Note: the PDK is modified. The flow below ran on ASAP7 with modified .lib files, in which the cells' delays, pin capacitances and power were randomly rescaled. The results are therefore not those of the original ASAP7. The other PDK files (.lef, .gds, wire RC) are unchanged.

<file path="config.mk">
export PLATFORM = asap7
export DESIGN_NAME = sim_run_ctrl
export DESIGN_NICKNAME = d
export VERILOG_FILES = /design/src/rtl/sim_run_pkg.sv /design/src/rtl/sim_run_wdog.sv /design/src/rtl/sim_run_ctrl.sv
export SDC_FILE = /design/constraint.sdc
export NUM_CORES = 1
export LEC_CHECK = 0
export BUFFER_PORTS_ARGS = -buffer_cell BUFx2_ASAP7_75t_R
export CORE_MARGIN = 0.75
export CORE_UTILIZATION = 35
export CORNER = WC
export CTS_BUF_LIST = BUFx4_ASAP7_75t_R
export DETAILED_ROUTE_END_ITERATION = 7
export PLACE_DENSITY = 0.65
export SLEW_MARGIN = 20
export SYNTH_ARGS = -nofsm -noshare
export SYNTH_HDL_FRONTEND = slang
export SYNTH_SLANG_ARGS = --single-unit
export WC_NLDM_LIB_FILES = /design/modified/asap7sc7p5t_AO_RVT_SS_nldm_211120.lib /design/modified/asap7sc7p5t_INVBUF_RVT_SS_nldm_220122.lib /design/modified/asap7sc7p5t_OA_RVT_SS_nldm_211120.lib /design/modified/asap7sc7p5t_SIMPLE_RVT_SS_nldm_211120.lib /design/modified/asap7sc7p5t_SEQ_RVT_SS_nldm_220123.lib
</file>
<file path="constraint.sdc">
# times in ps, capacitances in fF
create_clock -name clk -period 740 [get_ports clk]
set_input_delay 148 -clock clk [delete_from_list [all_inputs] [get_ports clk]]
set_output_delay 148 -clock clk [all_outputs]
set_load 5 [all_outputs]
</file>
<file path="src/rtl/sim_run_pkg.sv">
// sim_run_pkg: shared state and verdict encodings for the simulation run controller.
package sim_run_pkg;

    localparam int FAIL_CODE_W = 2;

    typedef enum logic [1:0] {HOLD, RUN, PASS, FAIL} state_e;

    typedef enum logic [FAIL_CODE_W-1:0] {NONE, DUT, TIMEOUT, WDOG} fail_code_e;

endpackage

</file>
<file path="src/rtl/sim_run_wdog.sv">
// sim_run_wdog: kickable down-counter that flags a stall after WDOG_CYCLES idle cycles.
// WDOG_CYCLES = 0 disables it; the counter reloads whenever it is not enabled.
module sim_run_wdog #(
    parameter int WDOG_CYCLES = 0,
    parameter int CNT_W       = 32
) (
    input  logic clk,
    input  logic reset,
    input  logic en,
    input  logic kick,
    output logic expire
);

    localparam logic [CNT_W-1:0] LOAD = CNT_W'(WDOG_CYCLES == 0 ? 0 : WDOG_CYCLES - 1);

    logic [CNT_W-1:0] cnt_q, cnt_d;

    always_comb cnt_d = (!en || kick) ? LOAD : (cnt_q == '0 ? cnt_q : cnt_q - CNT_W'(1));

    always_ff @(posedge clk) begin
        if (reset) cnt_q <= LOAD;
        else       cnt_q <= cnt_d;
    end

    assign expire = (WDOG_CYCLES != 0) && en && !kick && (cnt_q == '0);

endmodule

</file>
<file path="src/rtl/sim_run_ctrl.sv">
// sim_run_ctrl: holds the DUT in reset, counts run cycles and latches one sticky verdict.
module sim_run_ctrl
    import sim_run_pkg::*;
#(
    parameter int RESET_CYCLES = 4,
    parameter int MAX_CYCLES   = 1000,
    parameter int WDOG_CYCLES  = 0,
    parameter int CNT_W        = 32
) (
    input  logic                   clk,
    input  logic                   reset,
    input  logic                   dut_passed,
    input  logic                   dut_failed,
    input  logic                   dut_progress,
    output logic                   dut_reset,
    output logic [CNT_W-1:0]       cyc_cnt,
    output logic                   passed,
    output logic                   failed,
    output logic                   done,
    output logic [FAIL_CODE_W-1:0] fail_code
);

    localparam logic [CNT_W-1:0] HOLD_LOAD = CNT_W'(RESET_CYCLES - 1);
    localparam logic [CNT_W-1:0] MAX_CNT   = CNT_W'(MAX_CYCLES);

    state_e           state_q, state_d;
    fail_code_e       code_q, code_d;
    logic [CNT_W-1:0] hold_q, hold_d, cyc_q, cyc_d;
    logic             expire;

    sim_run_wdog #(.WDOG_CYCLES(WDOG_CYCLES), .CNT_W(CNT_W)) u_wdog (
        .clk    (clk),
        .reset  (reset),
        .en     (state_q == RUN),
        .kick   (dut_progress),
        .expire (expire)
    );

    // Verdict priority: DUT fail, DUT pass, watchdog stall, timeout.
    always_comb begin
        state_d = state_q;
        code_d  = code_q;
        hold_d  = hold_q;
        cyc_d   = cyc_q;
        unique case (state_q)
            HOLD: begin
                if (hold_q == '0) begin
                    state_d = RUN;
                    cyc_d   = CNT_W'(1);
                end else begin
                    hold_d = hold_q - CNT_W'(1);
                end
            end
            RUN: begin
                if (dut_failed) begin
                    state_d = FAIL;
                    code_d  = DUT;
                end else if (dut_passed) begin
                    state_d = PASS;
                end else if (expire) begin
                    state_d = FAIL;
                    code_d  = WDOG;
                end else if (cyc_q == MAX_CNT) begin
                    state_d = FAIL;
                    code_d  = TIMEOUT;
                end else begin
                    cyc_d = cyc_q + CNT_W'(1);
                end
            end
            default: ;
        endcase
    end

    always_ff @(posedge clk) begin
        if (reset) begin
            state_q <= HOLD;
            code_q  <= NONE;
            hold_q  <= HOLD_LOAD;
            cyc_q   <= '0;
        end else begin
            state_q <= state_d;
            code_q  <= code_d;
            hold_q  <= hold_d;
            cyc_q   <= cyc_d;
        end
    end

    assign dut_reset = (state_q == HOLD);
    assign cyc_cnt   = cyc_q;
    assign passed    = (state_q == PASS);
    assign failed    = (state_q == FAIL);
    assign done      = passed | failed;
    assign fail_code = code_q;

endmodule

</file>
<file path="asap7_excerpts/config.mk">
# Excerpt of asap7/config.mk
# A value set with ?= is a default, which the design's own settings replace.
export DONT_USE_CELLS          = *x1p*_ASAP7* *xp*_ASAP7*
export DONT_USE_CELLS          += SDF* ICG*
export IO_PLACER_H             ?= M4
export IO_PLACER_V             ?= M5
export MIN_ROUTING_LAYER       ?= M2
export MIN_CLK_ROUTING_LAYER   ?= M4
export MAX_ROUTING_LAYER       ?= M7
</file>
<file path="asap7_excerpts/tech.lef">
# Excerpt of asap7/lef/asap7_tech_1x_201209.lef
LAYER M2
  TYPE ROUTING ;
  DIRECTION HORIZONTAL ;
  WIDTH 0.018 ;
  PITCH 0.045 0.036 ;
END M2
LAYER M3
  TYPE ROUTING ;
  DIRECTION VERTICAL ;
  PITCH 0.036 ;
  WIDTH 0.018 ;
END M3
LAYER M4
  TYPE ROUTING ;
  DIRECTION HORIZONTAL ;
  PITCH 0.048 ;
  WIDTH 0.024 ;
END M4
LAYER M5
  TYPE ROUTING ;
  DIRECTION VERTICAL ;
  PITCH 0.048 ;
  WIDTH 0.024 ;
END M5
LAYER M6
  TYPE ROUTING ;
  DIRECTION HORIZONTAL ;
  PITCH 0.064 ;
  WIDTH 0.032 ;
END M6
LAYER M7
  TYPE ROUTING ;
  DIRECTION VERTICAL ;
  PITCH 0.064 ;
  WIDTH 0.032 ;
  TYPE ROUTING ;
  DIRECTION VERTICAL ;
END M7
# Excerpt of asap7/lef/asap7sc7p5t_28_R_1x_220121a.lef
SITE asap7sc7p5t
  CLASS CORE ;
  SIZE 0.054 BY 0.270 ;
END asap7sc7p5t
</file>
<file path="asap7_excerpts/setRC.tcl">
# Excerpt of asap7/setRC.tcl
# kohm/um and fF/um, for estimates until the routed wires are extracted.
set_layer_rc -layer M2 -resistance 4.62311E-02 -capacitance 1.84542E-01
set_layer_rc -layer M3 -resistance 3.63251E-02 -capacitance 1.53955E-01
set_layer_rc -layer M4 -resistance 2.03083E-02 -capacitance 1.89434E-01
set_layer_rc -layer M5 -resistance 1.93005E-02 -capacitance 1.71593E-01
set_layer_rc -layer M6 -resistance 1.18619E-02 -capacitance 1.76146E-01
set_layer_rc -layer M7 -resistance 1.25311E-02 -capacitance 1.47030E-01
set_wire_rc -signal -resistance 3.23151E-02 -capacitance 1.73323E-01
set_wire_rc -clock -resistance 5.13971E-02 -capacitance 1.44549E-01
</file>
<file path="asap7_excerpts/modified/cells.lib">
/* modified .lib (not the original values) */
/* An excerpt, not the whole library; the values are the modified ones that the flow read. Cells:
   for some kinds of gate, the type with the most total area after synthesis of run 1. Some cells of
   the worst setup path after layout of run 1 are included. Delay tables are given for some arcs of
   that path, cut to the rows and columns near its slews and loads. Where several tables fit an
   arc's edges, the slowest sets its delay; tables that set no delay on this path are left out. The
   other tables are samples, cut to their first index points. Units and nominal conditions, the same
   in each file, are given once. Everything else is left out. */
/* /design/modified/asap7sc7p5t_AO_RVT_SS_nldm_211120.lib (modified) */
library (asap7sc7p5t_AO_RVT_SS_nldm_211120) {
  delay_model : table_lookup;
  capacitive_load_unit (1,ff);
  leakage_power_unit : "1pW";
  time_unit : "1ps";
  voltage_unit : "1V";
  nom_voltage : 0.63;
  lu_table_template (delay_template_7x7_x1) {
    variable_1 : input_net_transition;
    variable_2 : total_output_net_capacitance;
  }
  cell (AO21x2_ASAP7_75t_R) {
    area : 0.10206;
    pin (Y) {
      direction : output;
      function : "(A1 * A2) + (B)";
      max_capacitance : 92.16;
      timing () {
        related_pin : "B";
        timing_sense : positive_unate;
        timing_type : combinational;
        when : "(!A1 * A2)";
        cell_fall (delay_template_7x7_x1) {
          index_1 ("20, 40");
          index_2 ("1.44, 2.88");
          values ( \
            "42.9336, 48.3722", \
            "47.9818, 53.3985" \
          );
        }
      }
    }
    pin (A1) {
      direction : input;
      capacitance : 0.628243;
    }
    pin (A2) {
      direction : input;
      capacitance : 0.646217;
    }
    pin (B) {
      direction : input;
      capacitance : 0.646951;
    }
  }
  cell (AOI21x1_ASAP7_75t_R) {
    area : 0.11664;
    leakage_power () {
      value : 850.122;
    }
    pin (Y) {
      direction : output;
      function : "(!A1 * !B) + (!A2 * !B)";
      max_capacitance : 23.04;
    }
    pin (A1) {
      direction : input;
      capacitance : 1.25593;
    }
    pin (A2) {
      direction : input;
      capacitance : 1.08013;
    }
    pin (B) {
      direction : input;
      capacitance : 1.30095;
    }
  }
}
/* /design/modified/asap7sc7p5t_INVBUF_RVT_SS_nldm_220122.lib (modified) */
library (asap7sc7p5t_INVBUF_RVT_SS_nldm_211120) {
  lu_table_template (delay_template_7x7_x1) {
    variable_1 : input_net_transition;
    variable_2 : total_output_net_capacitance;
  }
  cell (BUFx2_ASAP7_75t_R) {
    area : 0.0729;
    leakage_power () {
      value : 980.668;
    }
    pin (Y) {
      direction : output;
      function : "A";
      max_capacitance : 92.16;
      timing () {
        related_pin : "A";
        timing_sense : positive_unate;
        timing_type : combinational;
        cell_rise (delay_template_7x7_x1) {
          index_1 ("5, 10");
          index_2 ("1.44, 2.88");
          values ( \
            "24.6512, 30.0018", \
            "26.5672, 31.9419" \
          );
        }
      }
    }
    pin (A) {
      direction : input;
      capacitance : 0.59767;
    }
  }
  cell (INVx1_ASAP7_75t_R) {
    area : 0.04374;
    leakage_power () {
      value : 424.295;
    }
    pin (Y) {
      direction : output;
      function : "!A";
      max_capacitance : 46.08;
      timing () {
        related_pin : "A";
        timing_sense : negative_unate;
        timing_type : combinational;
        cell_rise (delay_template_7x7_x1) {
          index_1 ("5, 10");
          index_2 ("0.72, 1.44, 2.88");
          values ( \
            "15.4008, 22.6661, 37.012", \
            "18.1435, 25.4589, 39.8212" \
          );
        }
      }
    }
    pin (A) {
      direction : input;
      capacitance : 0.706095;
    }
  }
}
/* /design/modified/asap7sc7p5t_OA_RVT_SS_nldm_211120.lib (modified) */
library (asap7sc7p5t_OA_RVT_SS_nldm_211120) {
  lu_table_template (delay_template_7x7_x1) {
    variable_1 : input_net_transition;
    variable_2 : total_output_net_capacitance;
  }
  cell (OA211x2_ASAP7_75t_R) {
    area : 0.11664;
    pin (Y) {
      direction : output;
      function : "(A1 * B * C) + (A2 * B * C)";
      max_capacitance : 92.16;
      timing () {
        related_pin : "A2";
        timing_sense : positive_unate;
        timing_type : combinational;
        cell_fall (delay_template_7x7_x1) {
          index_1 ("40, 80");
          index_2 ("1.44, 2.88");
          values ( \
            "76.8896, 84.9425", \
            "93.1193, 101.152" \
          );
        }
      }
    }
    pin (A1) {
      direction : input;
      capacitance : 0.556597;
    }
    pin (A2) {
      direction : input;
      capacitance : 0.592126;
    }
    pin (B) {
      direction : input;
      capacitance : 0.448879;
    }
    pin (C) {
      direction : input;
      capacitance : 0.461442;
    }
  }
  cell (OA21x2_ASAP7_75t_R) {
    area : 0.10206;
    leakage_power () {
      value : 1073.14;
    }
    pin (Y) {
      direction : output;
      function : "(A1 * B) + (A2 * B)";
      max_capacitance : 92.16;
    }
    pin (A1) {
      direction : input;
      capacitance : 0.630996;
    }
    pin (A2) {
      direction : input;
      capacitance : 0.667797;
    }
    pin (B) {
      direction : input;
      capacitance : 0.653878;
    }
  }
}
/* /design/modified/asap7sc7p5t_SIMPLE_RVT_SS_nldm_211120.lib (modified) */
library (asap7sc7p5t_SIMPLE_RVT_SS_nldm_211120) {
  lu_table_template (delay_template_7x7_x1) {
    variable_1 : input_net_transition;
    variable_2 : total_output_net_capacitance;
  }
  power_lut_template (power_template_7x7_x1) {
    variable_1 : input_transition_time;
    variable_2 : total_output_net_capacitance;
  }
  cell (AND4x1_ASAP7_75t_R) {
    area : 0.10206;
    leakage_power () {
      value : 553.36;
    }
    pin (Y) {
      direction : output;
      function : "(A * B * C * D)";
      max_capacitance : 46.08;
      timing () {
        related_pin : "A";
        timing_sense : positive_unate;
        timing_type : combinational;
        cell_rise (delay_template_7x7_x1) {
          index_1 ("5, 10");
          index_2 ("0.72, 1.44");
          values ( \
            "38.7909, 45.2402", \
            "39.819, 46.2454" \
          );
        }
      }
      internal_power () {
        related_pin : "D";
        rise_power (power_template_7x7_x1) {
          index_1 ("5, 10, 20");
          index_2 ("0.72, 1.44, 2.88");
          values ( \
            "0.11552, 0.118717, 0.122879", \
            "0.112914, 0.11581, 0.120041", \
            "0.109003, 0.111944, 0.116037" \
          );
        }
      }
    }
    pin (A) {
      direction : input;
      capacitance : 0.807469;
    }
    pin (B) {
      direction : input;
      capacitance : 0.745974;
    }
    pin (C) {
      direction : input;
      capacitance : 0.740671;
    }
    pin (D) {
      direction : input;
      capacitance : 0.768662;
    }
  }
  cell (NAND2x1_ASAP7_75t_R) {
    area : 0.08748;
    leakage_power () {
      value : 652.736;
    }
    pin (Y) {
      direction : output;
      function : "(!A) + (!B)";
      max_capacitance : 46.08;
      timing () {
        related_pin : "A";
        timing_sense : negative_unate;
        timing_type : combinational;
        cell_rise (delay_template_7x7_x1) {
          index_1 ("5, 10");
          index_2 ("0.72, 1.44, 2.88");
          values ( \
            "20.2289, 26.6432, 39.2016", \
            "22.4509, 28.9203, 41.5308" \
          );
        }
      }
    }
    pin (A) {
      direction : input;
      capacitance : 1.15612;
    }
    pin (B) {
      direction : input;
      capacitance : 1.15556;
    }
  }
  cell (NOR2x1_ASAP7_75t_R) {
    area : 0.08748;
    leakage_power () {
      value : 825.043;
    }
    pin (Y) {
      direction : output;
      function : "(!A * !B)";
      max_capacitance : 46.08;
      timing () {
        related_pin : "A";
        timing_sense : negative_unate;
        timing_type : combinational;
        cell_rise (delay_template_7x7_x1) {
          index_1 ("5, 10, 20");
          index_2 ("0.72, 1.44");
          values ( \
            "16.3153, 21.7559", \
            "18.2249, 23.7058", \
            "21.5306, 27.0525" \
          );
        }
      }
    }
    pin (A) {
      direction : input;
      capacitance : 1.18466;
    }
    pin (B) {
      direction : input;
      capacitance : 1.20412;
    }
  }
  cell (OR3x1_ASAP7_75t_R) {
    area : 0.08748;
    leakage_power () {
      value : 913.322;
    }
    pin (Y) {
      direction : output;
      function : "(A) + (B) + (C)";
      max_capacitance : 46.08;
      internal_power () {
        related_pin : "C";
        rise_power (power_template_7x7_x1) {
          index_1 ("5, 10");
          index_2 ("0.72, 1.44");
          values ( \
            "0.0645734, 0.0668895", \
            "0.0632827, 0.0655995" \
          );
        }
      }
    }
    pin (A) {
      direction : input;
      capacitance : 0.664507;
    }
    pin (B) {
      direction : input;
      capacitance : 0.618193;
    }
    pin (C) {
      direction : input;
      capacitance : 0.618823;
    }
  }
  cell (OR5x1_ASAP7_75t_R) {
    area : 0.11664;
    pin (Y) {
      direction : output;
      function : "(A) + (B) + (C) + (D) + (E)";
      max_capacitance : 46.08;
      timing () {
        related_pin : "D";
        timing_sense : positive_unate;
        timing_type : combinational;
        cell_fall (delay_template_7x7_x1) {
          index_1 ("20, 40");
          index_2 ("1.44, 2.88, 5.76");
          values ( \
            "108.401, 123.619, 148.179", \
            "112.87, 128.077, 152.653" \
          );
        }
      }
    }
    pin (A) {
      direction : input;
      capacitance : 0.5845;
    }
    pin (B) {
      direction : input;
      capacitance : 0.526034;
    }
    pin (C) {
      direction : input;
      capacitance : 0.524165;
    }
    pin (D) {
      direction : input;
      capacitance : 0.525714;
    }
    pin (E) {
      direction : input;
      capacitance : 0.570721;
    }
  }
  cell (XNOR2x2_ASAP7_75t_R) {
    area : 0.16038;
    leakage_power () {
      value : 2787.97;
    }
    pin (Y) {
      direction : output;
      function : "(A * B) + (!A * !B)";
      max_capacitance : 92.16;
      timing () {
        related_pin : "A";
        timing_sense : positive_unate;
        timing_type : combinational;
        when : "B";
        cell_rise (delay_template_7x7_x1) {
          index_1 ("5, 10");
          index_2 ("1.44, 2.88, 5.76");
          values ( \
            "45.1163, 53.4425, 67.8287", \
            "46.9886, 55.3178, 69.7054" \
          );
        }
      }
    }
    pin (A) {
      direction : input;
      capacitance : 1.05556;
    }
    pin (B) {
      direction : input;
      capacitance : 1.00479;
    }
  }
}
/* /design/modified/asap7sc7p5t_SEQ_RVT_SS_nldm_220123.lib (modified) */
library (asap7sc7p5t_SEQ_RVT_SS_nldm_220123) {
  lu_table_template (delay_template_7x7) {
    variable_1 : input_net_transition;
    variable_2 : total_output_net_capacitance;
  }
  power_lut_template (passive_power_template_7x1) {
    variable_1 : input_transition_time;
  }
  cell (DFFHQNx1_ASAP7_75t_R) {
    area : 0.2916;
    leakage_power () {
      value : 2738.97;
    }
    pin (QN) {
      direction : output;
      function : "IQN";
      max_capacitance : 46.08;
      timing () {
        related_pin : "CLK";
        timing_sense : non_unate;
        timing_type : rising_edge;
        cell_fall (delay_template_7x7) {
          index_1 ("20, 40");
          index_2 ("1.44, 2.88");
          values ( \
            "87.6396, 101.506", \
            "94.8769, 108.746" \
          );
        }
      }
    }
    pin (CLK) {
      direction : input;
      capacitance : 0.495768;
      internal_power () {
        when : "(!D * !QN)";
        fall_power (passive_power_template_7x1) {
          index_1 ("5, 10, 20");
          values ( \
            "0.379094, 0.377327, 0.373886" \
          );
        }
      }
    }
    pin (D) {
      direction : input;
      capacitance : 0.582446;
    }
    ff (IQN,IQNN) {
      clocked_on : "CLK";
      next_state : "!D";
    }
  }
}
</file>
The following results are with the modified .lib, not the original.
# Word-level counts from Yosys, hierarchy flattened
# Index checks and enable logic that the tools add are counted.
[classes]
eq_ne = 10
n_bitwise = 2
reduce_logical = 8
muxes = 13
n_addsub = 2
[ops]
columns = ["op", "n"]
rows = [
  ["32-bit two-way mux", 4],
  ["32-bit one-hot mux with 2 select lines", 1],
  ["32-bit by 1-bit adder with 32-bit output (second input constant)", 1],
  ["32-bit by 10-bit equality test with 1-bit output (second input constant)", 1],
  ["32-bit zero test", 1],
  ["32-bit by 1-bit subtractor with 32-bit output (second input constant)", 1],
  ["2-bit two-way mux", 7],
  ["2-bit inequality test (second input constant)", 3],
  ["3-bit AND reduction", 2],
  ["5-bit AND reduction", 1],
  ["2-bit equality test (second input constant)", 2],
  ["2-bit by 1-bit inequality test with 1-bit output (second input constant)", 2],
  ["4-bit inequality test (second input constant)", 1],
  ["2-bit one-hot mux with 2 select lines", 1],
  ["2-bit nonzero test", 2],
  ["2-bit by 1-bit equality test with 1-bit output (second input constant)", 1],
  ["2-bit zero test", 1],
  ["2-bit AND reduction", 1],
  ["1-bit NOT", 1],
  ["1-bit OR", 1],
]
[word_totals]
output_inout_bits = 38
in_bits = 5
reg_bits = 68

# Logic depth before layout (Yosys ltp)
# Gate-level depths: netlist of run 1.
[logic_depth]
ltp_word = 5
ltp_mapped = 9
mapped_depth_nobuf = 6

# By module
# A second synthesis of run 1 with hierarchy kept.
[hier_totals]
hier_cells = 445
hier_area_um2 = 55.710
[by_module_without_submodules]
columns = ["module", "cells_each", "seq_area_each_um2", "area_per_inst_um2", "instances"]
rows = [
  ["sim_run_ctrl", 443, 19.829, 55.594, 1],
  ["sim_run_wdog", 2, 0.000, 0.117, 1],
]

# Worst setup path before layout of run 1
# No wires, ideal clock.
[synth_timing]
kind = "register to register"
from = "reg cyc_q[1], in the netlist cyc_cnt[1]"
to = "reg cyc_q[25], in the netlist cyc_cnt[25]"
path_slack_ps = 17.6
stages_incl_launch_ff = 10
period_less_slack_ps = 722.4
n_path_buf = 3
t_arrival_ps = 690.8
path_cell_list = "DFFHQNx1 > BUFx6f > OR4x2 > OR3x1 > BUFx6f > OR5x1 > BUFx3 > OR5x1 > NAND2x1 > AND3x1"
[synth_between]
elab_chain_cells = 5
[synth_rtl]
columns = ["item", "line", "text"]
rows = [
  ["from (decl)", "sim_run_ctrl.sv:28", "logic [CNT_W-1:0] hold_q, hold_d, cyc_q, cyc_d;"],
  ["from (signal assigned)", "sim_run_ctrl.sv:84", "cyc_q <= cyc_d;"],
  ["32-bit by 1-bit adder with 32-bit output", "sim_run_ctrl.sv:67", "cyc_d = cyc_q + CNT_W'(1);"],
  ["32-bit two-way mux", "sim_run_ctrl.sv:63", "end else if (cyc_q == MAX_CNT) begin"],
  ["32-bit two-way mux", "sim_run_ctrl.sv:58", "end else if (dut_passed) begin"],
  ["32-bit two-way mux", "sim_run_ctrl.sv:55", "if (dut_failed) begin"],
  ["32-bit one-hot mux with 2 select lines", "sim_run_ctrl.sv:45", "unique case (state_q)"],
]
# Several ways; a longest one is shown, not always the timed one. The select of a mux whose other input is x is not followed.
# A chain may end at the register's enable or synchronous reset.

# Final worst setup path of run 1
[layout_timing]
from = "reg cyc_q[1], in the netlist cyc_cnt[1]"
to = "reg cyc_q[31], in the netlist cyc_cnt[31]"
# Same word-level chain as after synthesis.

# The excerpt's cells in the synthesized netlist of run 1
[synth_cell_usage]
columns = ["cell", "n", "total_area_um2"]
rows = [
  ["DFFHQNx1", 68, 19.829],
  ["AND4x1", 26, 2.654],
  ["OR3x1", 27, 2.362],
  ["XNOR2x2", 14, 2.245],
  ["AOI21x1", 19, 2.216],
  ["NAND2x1", 24, 2.100],
  ["INVx1", 43, 1.881],
  ["OA21x2", 17, 1.735],
  ["NOR2x1", 19, 1.662],
  ["BUFx2", 18, 1.312],
  ["OA211x2", 9, 1.050],
  ["OR5x1", 8, 0.933],
  ["AO21x2", 1, 0.102],
  ["types not in the excerpt (17)", 136, 13.676],
  ["total", 429, 53.756],
]

# Worst setup path after layout of run 1, arc by arc
# Extracted parasitics: loads include the wires, and delays are computed at the effective capacitance, not at the whole load.
[layout_launch]
kind = "register to register"
launch_clock_arrival_ps = 94.7
[layout_arcs]
columns = ["cell", "arc", "edge_in_out", "wire_delay_in_ps", "input_slew_ps", "fanout", "output_load_fF", "arc_delay_ps", "t_out_ps"]
rows = [
  ["DFFHQNx1", "CLK->QN", "rise->fall", 0.0, 34.5, 2, 1.70, 95.3, 190.0],
  ["OR4x2", "B->Y", "fall->fall", 0.1, 45.7, 6, 5.81, 127.6, 317.8],
  ["OR3x1", "A->Y", "fall->fall", 0.5, 70.5, 2, 1.55, 85.0, 403.3],
  ["OR5x1", "D->Y", "fall->fall", 0.2, 38.9, 5, 4.24, 139.1, 542.6],
  ["OR4x1", "D->Y", "fall->fall", 0.6, 89.1, 2, 2.28, 110.7, 653.9],
  ["OA211x2", "A2->Y", "fall->fall", 0.2, 54.6, 1, 0.73, 78.9, 732.9],
  ["AO21x2", "B->Y", "fall->fall", 0.1, 29.4, 1, 0.93, 43.4, 776.4],
]
[layout_path_end]
t_arrival_ps = 776.5
required_time_ps = 832.5
path_slack_ps = 56.0

The following results are with the modified .lib, not the original.
==> metrics.txt, run 1 <==
cts repair resizes 0; share of cells above drive strength 1 between 30% and 40%; DRT iter0 DRCs 75; part of the power in the clock network between 10% and 20%; vias in the first global route between 3k and 4k; top-area cell type share of the netlist area between 30% and 40%; Psw between 0.1 and 0.15 mW; Inserted Diodes 0; H-tree levels 3; Hold Crit Class flop to flop; P&R area growth vs syn 13.6%; #FFs+latches synth 68; Power, Total ~0.26 mW; Hold Vio Cnt, Final 0; slew at the pin closest to its max-slew limit approximately 200 ps; antenna viol nets, final 0; Synth Cell Area roughly 54 um^2; CTS tree done; die area 193 um^2; Yosys warnings 1; Die Ht 13.9 um; Mapped Cells between 400 and 500; Clock Sink Count 68; Pwr per Cell Area between 4000 and 5000 nW/um^2; Inst Count DP about 570; status finished clean; slew margin rel. between 30% and 40%; final worst path period need ~680 ps; total gr overflow 0; Max Cap Viol 0; Worst Path Arrival between 700 and 800 ps; worst-skew pair later-pin latency slightly below 100 ps; final core occ 40.6%; final WL between 1000 and 1500 um; worst hold slack ~100 ps; Non-Filler Instances 582; total CTS buffers 9; drt wl/cell approximately 1.8 um; CTS max path bufs 2; Commonest cells post-synth DFFHQNx1 (68), INVx1 (43), AND2x2 (29); total track usage under 10%; sequential power share about 36%; io pins 43; Final #Nets approximately 490; # rows between 40 and 50; Critical Path Start Type flop; Post-Syn Nets between 400 and 500; global-route wire length before repair between 1500 and 2000 um; switching share of power roughly two fifths; fillcell total 750; Setup TNS 0 ps; RSZ-0062 raised after global routing no; Synth area leader DFFHQNx1; clock transition at the registers of the reported paths 38 ps; Int Pwr approximately 0.16 mW; ys flop type DFFHQNx1; Distinct cells, synth 30; initial core utilization between 30% and 40%; VDD IR max roughly 1200 uV; # setup viols final 0; routed vias ~4k; Logic pwr share between 40% and 50%; syn_area_per_cell between 0.1 and 0.15 um^2; synth top area cells DFFHQNx1 (37%), AND4x1 (4.9%), AND2x2 (4.7%); die span in x around 14 um; Residual DRC 0; skew final between 8 and 9 ps; Worst Path Class, Setup flop to flop; crit path max fanout 6; router iterations before antenna repair 2; CP endpoint kind flop; asr flop ratio synth 0%; Final Cycle Share roughly 90%; post-synthesis sequential area ratio 36.9%; placer congestion estimate 0.510; input/output buffers 41; cts hold-fix bufs 0; max-slew violation count 0; most common cell in the netlist DFFHQNx1; Root Buffer BUFx4; LEAKAGE 520 nW; Post-CTS Setup Inserts 0; DP HPWL about 800 um; Req. time, crit path 833 ps; fmax 1.46 GHz; largest net degree at the start of global routing 25; core area about 150 um^2; drt via density 6.86
-- logic make-up (layout without fill, tap and decap cells) --
family | Yosys count | in the layout | synth area share (%)
flops | 68 | 68 | 36.9
buf+inv | 65 | 128 | 6.86
xor+xnor | 15 | 15 | 4.48
simple gates | 207 | 207 | 37.0
compound gates | 74 | 74 | 14.8
-- power by group through the flow --
stage          registers [mW]  clock network (mW)  logic, mW
2_1_floorplan          0.0956                   0      0.101
3_3_place_gp           0.0965                   0      0.112
3_5_place_dp           0.0968                   0      0.113
4_1_cts                0.0938              0.0510      0.113
5_1_grt                0.0943              0.0538      0.117
6_report               0.0937              0.0504      0.113
-- registers in the layout, summed over array words and instances (netlist names) --
register and cells:
cyc_cnt 32, fail_code 2, hold_q 32, state_q 2
-- final timing paths --
kind              slack, ps           to        start  cells after the start
hold / removal          100  cyc_cnt[29]  cyc_cnt[29]                      1
setup reg to reg         56  cyc_cnt[31]   cyc_cnt[1]                      6
setup / recovery         56  cyc_cnt[31]   cyc_cnt[1]                      6
hold reg to reg         100  cyc_cnt[29]  cyc_cnt[29]                      1
-- layout make-up --
class                      count  area [um^2]  area share [%]
clock buffer                   9        0.919            1.50
timing repair buffer          69         5.12            8.38
clock inverter                 7        0.394           0.645
tap                           90         2.62            4.30
inverter                      43         1.92            3.15
sequential                    68         19.8            32.5
multi-input combinational    296         30.2            49.5
-- per-stage QoR --
| step | instance area [um^2] | worst slack (ps) |
|---|---|---|
| floorplan | 53.8 | 17.6 |
| global placement | 59.7 | 67.5 |
| detailed placement | 59.7 | 62.2 |
| CTS | 61.0 | 55.1 |
| global route | 61.0 | 40.0 |
| finish | 61.0 | 56.0 |
-- placed cells by master, fill, tap and decap left out, types with 3 or more instances in the layout --
cell,n
OAI21x1,10
NOR3x1,4
INVx2,4
OA21x2,17
AND3x1,27
NOR2x1,19
BUFx4,9
OR4x1,23
DFFHQNx1,68
AND4x1,26
XNOR2x2,14
AOI21x1,19
OR2x2,5
NAND3x1,3
BUFx2,67
NAND2x1,24
AO21x1,16
OA211x2,9
AND2x2,29
AND5x1,10
OR3x1,27
INVx1,44
OR5x1,8
-- worst max-delay path: stages (launching register included) --
cell	delay [ps]
DFFHQNx1	95
OR4x2	128
OR3x1	85
OR5x1	139
OR4x1	111
OA211x2	79
AO21x2	43
-- layer usage --
layer | global-route usage [%] | vias to the layer above | wire length [um]
M6 | 0 | 0 | 0
M2 | 15.1 | 2161 | 425
M4 | 2.31 | 31 | 72
M5 | 1.21 | 0 | 17
M7 | 0 | - | 0
M3 | 14.4 | 158 | 548
M1 | - | 1643 | -
No activity file was read; power rests on OpenSTA's default activity.
==> run 2: changes to the inputs <==
ABC_AREA = 1   (was unset)
CORE_MARGIN = 1   (was 0.75)
PLACE_DENSITY = 0.64   (was 0.65)
The following results are with the modified .lib, not the original.
==> run 2 against run 1 <==
Die area is 31% higher. Cell area is 20% higher. Critical path depth is 2 higher. Total power is 35% higher. Combinational power is 71% higher. Largest cell class unchanged.
==> metrics.txt, run 2 <==
initial core utilization 35.5% (was 35.8%); Critical-path top delay cell DFFHQNx1 (was OR5x1); Multi-input gate area 42.8 um^2 (was 30.2 um^2); Distinct cells, synth 31 (was 30); R2R Setup Slk 120 ps (was 56 ps); slew at the pin closest to its max-slew limit 238 ps (was 203 ps); most frequent cells in the layout AND2x2 (90), AOI21x1 (83), DFFHQNx1 (68), NOR2x1 (56), AND3x1 (50) (was DFFHQNx1 (68), BUFx2 (67), INVx1 (44), AND2x2 (29)); syn_area_per_cell 0.119 um^2 (was 0.125 um^2); RSZ-0062 raised after global routing no (unchanged); ys flop type DFFHQNx1 (unchanged); drt wl/cell 1.88 um (was 1.83 um); Pwr per Cell Area 4730 nW/um^2 (was 4220 nW/um^2); Final #Nets 614 (was 492); die span in x 15.9 um (was 13.9 um); critical-path cell list INVx2 -> AND2x4 -> INVx2 -> NOR2x2 -> AOI21x1 -> BUFx6f -> AOI21x1 -> AOI21x1 (was OR4x2 -> OR3x1 -> OR5x1 -> OR4x1 -> OA211x2 -> AO21x2); Max Cap Viol 0 (unchanged); HP Start hold_q[31] (was cyc_cnt[29]); CTS tree done (unchanged); skew final 7.30 ps (was 8.29 ps); asr flop ratio synth 0% (unchanged); Post-Syn Nets 573 (was 434); P&R area growth vs syn 8.57% (was 13.6%); Critical Path Start Type flop (unchanged); share of cells above drive strength 1 34.4% (was 32.9%); Synth Cell Area 67.5 um^2 (was 53.8 um^2); LEAKAGE 575 nW (was 520 nW); drt via density 6.59 (was 6.86); Post-CTS Setup Inserts 0 (unchanged); Commonest cells post-synth AND2x2 (90), AOI21x1 (83), DFFHQNx1 (68) (was DFFHQNx1 (68), INVx1 (43), AND2x2 (29)); max-slew violation count 0 (unchanged); Hold Crit Class flop to flop (unchanged); post-synthesis sequential area ratio 29.4% (was 36.9%); routed vias 4715 (was 3993); io pins 43 (unchanged); CP most frequent cell AOI21x1; total track usage 6.86% (was 6.84%); Inserted Diodes 0 (unchanged); fmax 1.61 GHz (was 1.46 GHz); Residual DRC 0 (unchanged); Setup TNS 0 ps (unchanged); cts hold-fix bufs 0 (unchanged); Worst Path Arrival 694 ps (was 776 ps); VDD IR max 1590 uV (was 1210 uV); slew margin rel. 25.7% (was 36.7%); router iterations before antenna repair 4 (was 2); DP HPWL 1030 um (was 801 um); RR Endpoint cyc_cnt[13] (was cyc_cnt[31]); # setup viols final 0 (unchanged); Yosys warnings 1 (unchanged); largest net degree at the start of global routing 43 (was 25); input/output buffers 41 (unchanged); Root Buffer BUFx4 (unchanged); global-route wire length before repair 2200 um (was 1720 um); sequential cell area 19.8 um^2 (unchanged); Die Ht 15.9 um (was 13.9 um); R2R Path Start state_q[0] (was cyc_cnt[1]); Clock Sink Count 68 (unchanged); top-area cell type share of the netlist area 29.4% (was 36.9%); total gr overflow 0 (unchanged); worst-skew pair later-pin latency 98 ps (about the same); worst hold slack 89.0 ps (was 100 ps); status finished clean (unchanged); placer congestion estimate 0.594 (was 0.510); vias in the first global route 4711 (was 3781); final WL 1350 um (was 1060 um); Hold Vio Cnt, Final 0 (unchanged); core area 190 um^2 (was 150 um^2); commonest non-fill, non-tap cell in the layout AND2x2 (was DFFHQNx1); Worst Path Class, Setup flop to flop (unchanged); antenna viol nets, final 0 (unchanged); DRT iter0 DRCs 114 (was 75); cts repair resizes 0 (unchanged); crit path max fanout 9 (was 6); clock transition at the registers of the reported paths 36 ps (was 38 ps); fillcell total 944 (was 750); most common cell in the netlist AND2x2 (was DFFHQNx1); synth top area cells DFFHQNx1 (29%), AOI21x1 (14%), AND2x2 (12%) (was DFFHQNx1 (37%), AND4x1 (4.9%), AND2x2 (4.7%)); Req. time, crit path 814 ps (was 833 ps); H-tree levels 3 (unchanged); slowest stage delay, CP 131 ps (was 139 ps); final worst path period need 620 ps (was 684 ps); CP endpoint kind flop (unchanged); # rows 51 (was 45); Mapped Cells 568 (was 429); die area 252 um^2 (was 193 um^2); R2R cell count 8 (was 6); Final Cycle Share 83.8% (was 92.4%); CTS max path bufs 2 (unchanged); #FFs+latches synth 68 (unchanged); Hold EP hold_q[31] (was cyc_cnt[29]); Synth area leader DFFHQNx1 (unchanged); total CTS buffers 9 (unchanged); hold path depth 1 (unchanged)
[run 2: cell types whose count changed in the layout (fill, tap and decap cells not counted), sizes merged, moves of 23 or more]
cell	delta
OR4	-24
AND3	+25
AND2	+74
NOR2	+39
NAND2	+23
OR3	-27
AOI21	+64
[run 2: where the power goes]
part / total [mW] / leakage, nW / internal, mW / switching (mW)
clock: 0.0520 / 10.7 / 0.0179 / 0.0340
combinational: 0.193 / 414 / 0.0833 / 0.109
sequential: 0.102 / 151 / 0.0881 / 0.0137
total: 0.347 / 575 / 0.189 / 0.157
[run 2: layer usage]
layer	wire length (um)	part of all wire (%)	track usage [%]
M7	0	0	0
M6	0	0	0
M5	34	2.5	1.79
M4	86	6.4	2.08
M3	722	54	15.4
M2	504	37	13.7
[run 2: layout make-up]
type,instances,share of cell area [%]
clock buffers,9,1.25
clock inverters,6,0.517
inverters,52,3.36
multi-input cells,428,58.3
flip-flops and latches,68,27.0
well taps,102,4.06
repair buffers,50,5.43
[run 2: critical path: cells and delay by family, from the launching register on]
kind                   cells  cell delay [ps]
buffers and inverters      3              187
AOI/OAI and AO/OA          3              147
and+or+nand+nor            2              126
DFF                        1              131
[run 2: through the flow]
step	util, %	instances	setup WS, ps	instance area (um^2)	total power, mW
3_5_place_dp	37.8	700	118	72.0	0.298
4_1_cts	38.5	715	113	73.3	0.348
2_1_floorplan	-	568	204	67.5	0.288
3_3_place_gp	37.7	698	117	71.7	0.295
5_1_grt	38.5	715	95.1	73.3	0.359
6_report	38.5	715	120	73.3	0.347
[run 2: logic make-up after synthesis]
kind of cell           count (synthesis)  share of synthesized area (%)
flip-flops                            68                           29.4
XOR/XNOR                               3                          0.734
buffers and inverters                 72                           7.30
AND/OR/NAND/NOR                      280                           39.2
AO/OA/AOI/OAI                        145                           23.4
[run 2: worst max path at each step]
| stage | slack [ps] | endpoint | startpoint | cells past startpoint |
|---|---|---|---|---|
| 3_3_place_gp | 117 | cyc_cnt[13] | state_q[0] | 8 |
| 4_1_cts | 113 | cyc_cnt[13] | state_q[0] | 8 |
| 6_report | 120 | cyc_cnt[13] | state_q[0] | 8 |
| 3_5_place_dp | 118 | cyc_cnt[13] | state_q[0] | 8 |
| 2_1_floorplan | 204 | cyc_cnt[3] | cyc_cnt[5] | 11 |
| 5_1_grt | 95 | cyc_cnt[13] | state_q[0] | 8 |
==> run 3: changes to the inputs <==
clock period = 550 ps   (was 740 ps; I/O delays follow)
The following results are with the modified .lib, not the original.
==> run 3 against run 2 <==
Die area stayed put. Core utilization is 2.1 points higher. Cell count is 7.4% higher. Global-route usage is 0.11 points higher. First-iteration DRC count is 61% lower. Fmax is 17% higher. Sequential share of layout area is 1.4 points lower. Sequential cell count stayed put. Via count is 4.6% higher. Non-clock buffer count is 52 higher. Critical path type unchanged. Highest routed layer unchanged.
==> metrics.txt, run 3 (same netlist as run 2, synthesis figures left out) <==
status finished clean (unchanged); Clock Sink Count 68 (unchanged); worst hold slack 88.7 ps (was 89.0 ps); switching share of power 44.3% (was 45.2%); Hold Crit Class input pin to flop (was flop to flop); Psw 0.218 mW (was 0.157 mW); global-route wire length before repair 2240 um (was 2200 um); router iterations before antenna repair 3 (was 4); Setup TNS 0 ps (unchanged); cts hold-fix bufs 0 (unchanged); Die Ht 15.9 um (unchanged); Int Pwr 0.273 mW (was 0.189 mW); LEAKAGE 617 nW (was 575 nW); share of cells above drive strength 1 39.9% (was 34.4%); placer congestion estimate 0.600 (was 0.594); Hold Vio Cnt, Final 0 (unchanged); R2R Setup Slk 20 ps (was 120 ps); input/output buffers 41 (unchanged); commonest non-fill, non-tap cell in the layout BUFx2 (was AND2x2); die span in x 15.9 um (unchanged); clock transition at the registers of the reported paths 38 ps (was 36 ps); max-slew violation count 0 (unchanged); CTS max path bufs 2 (unchanged); final worst path period need 530 ps (was 620 ps); fmax 1.89 GHz (was 1.61 GHz); Pwr per Cell Area 6360 nW/um^2 (was 4730 nW/um^2); drt wl/cell 1.82 um (was 1.88 um); largest net degree at the start of global routing 44 (was 43); DP HPWL 1110 um (was 1030 um); part of the power in the clock network 15.2% (was 15.0%); # setup viols final 0 (unchanged); initial core utilization 35.5% (unchanged); total gr overflow 0 (unchanged); routed vias 4932 (was 4715); total CTS buffers 9 (unchanged); Root Buffer BUFx4 (unchanged); # rows 51 (unchanged); Setup WS post-layout 20.5 ps (was 120 ps); skew final 7.14 ps (was 7.30 ps); VDD IR max 2250 uV (was 1590 uV); io pins 43 (unchanged); die area 252 um^2 (unchanged); Max Cap Viol 0 (unchanged); Critical Path Start Type flop (unchanged); Residual DRC 0 (unchanged); final WL 1400 um (was 1350 um); core area 190 um^2 (unchanged); sequential power share 26.5% (was 29.4%); P&R area growth vs syn 14.5% (was 8.57%); vias in the first global route 4950 (was 4711); total track usage 6.97% (was 6.86%); Final Cycle Share 96.3% (was 83.8%); Logic pwr share 58.3% (was 55.6%); drt via density 6.42 (was 6.59); CP endpoint kind flop (unchanged); RSZ-0062 raised after global routing no (unchanged); crit path max fanout 8 (was 9); Worst Path Arrival 624 ps (was 694 ps); CTS tree done (unchanged); worst-skew pair later-pin latency 98 ps (about the same); antenna viol nets, final 0 (unchanged); slew at the pin closest to its max-slew limit 225 ps (was 238 ps); Inserted Diodes 0 (unchanged); DRT iter0 DRCs 44 (was 114); Req. time, crit path 644 ps (was 814 ps); Final #Nets 666 (was 614); slew margin rel. 29.6% (was 25.7%); most frequent cells in the layout BUFx2 (92), AND2x2 (90), AOI21x1 (83), DFFHQNx1 (68), NOR2x1 (56) (was AND2x2 (90), AOI21x1 (83), DFFHQNx1 (68), NOR2x1 (56), AND3x1 (50)); pre-CTS setup slack 9.21 ps (was 118 ps); H-tree levels 3 (unchanged); Worst Path Class, Setup flop to flop (unchanged)
## run 3: critical path, stage by stage, from the launching register on
cell	delay, ps
DFFHQNx1	110
BUFx2	51
NOR2x1	39
AND2x4	55
AND2x2	56
AND2x4	47
AND3x1	60
AND3x1	49
AOI21x1	17
AND2x2	39
## run 3: final timing paths
| path | start | end | cells after the start |
|---|---|---|---|
| worst min-delay path | dut_passed | state_q[0] | 4 |
| worst max register to register | cyc_cnt[3] | cyc_cnt[27] | 9 |
| worst min register to register | hold_q[31] | hold_q[31] | 1 |
| worst max-delay path | cyc_cnt[3] | cyc_cnt[27] | 9 |
## run 3: cell type report
class	instances	area (um^2)
Fill cell	970	113
Sequential cell	68	19.8
Timing Repair Buffer	102	7.79
Clock inverter	5	0.335
Clock buffer	11	1.12
Tap cell	102	2.97
Inverter	52	2.48
Multi-Input combinational cell	428	42.8
## run 3: what timing repair did
| item | in CTS | in global routing |
|---|---|---|
| endpoints found under the setup margin | 1 | 28 |
| setup buffers | 2 | 5 |
| resized for setup | 0 | 2 |
| gates cloned | 0 | 0 |
| pin swaps | 1 | 2 |
## run 3: metal layers
layer  global-route usage, %  up-vias  share of wire (%)  wire length [um]
M7                         0        -                  0                 0
M6                         0        0                  0                 0
M5                      1.68        0                2.2                31
M4                      1.98       32                6.9                96
M3                      16.0      210                 54               760
M2                      13.9     2646                 37               513
M1                         -     2044                  -                 -
## run 3: stage by stage
step / cell area, um^2 / utilization, % / power (mW) / std cells
global route: 77.3 / 40.6 / 0.509 / 768
global placement: 75.3 / 39.6 / 0.411 / 745
CTS: 76.9 / 40.4 / 0.488 / 763
floorplan: 67.5 / - / 0.387 / 568
finish: 77.3 / 40.6 / 0.492 / 768
detailed placement: 75.3 / 39.6 / 0.415 / 745
## run 3: power groups by stage
| stage | Combinational (mW) | Sequential, mW | Clock, mW |
|---|---|---|---|
| floorplan | 0.247 | 0.140 | 0 |
| global placement | 0.277 | 0.135 | 0 |
| detailed placement | 0.280 | 0.135 | 0 |
| CTS | 0.281 | 0.131 | 0.0760 |
| global route | 0.297 | 0.131 | 0.0798 |
| finish | 0.286 | 0.131 | 0.0747 |
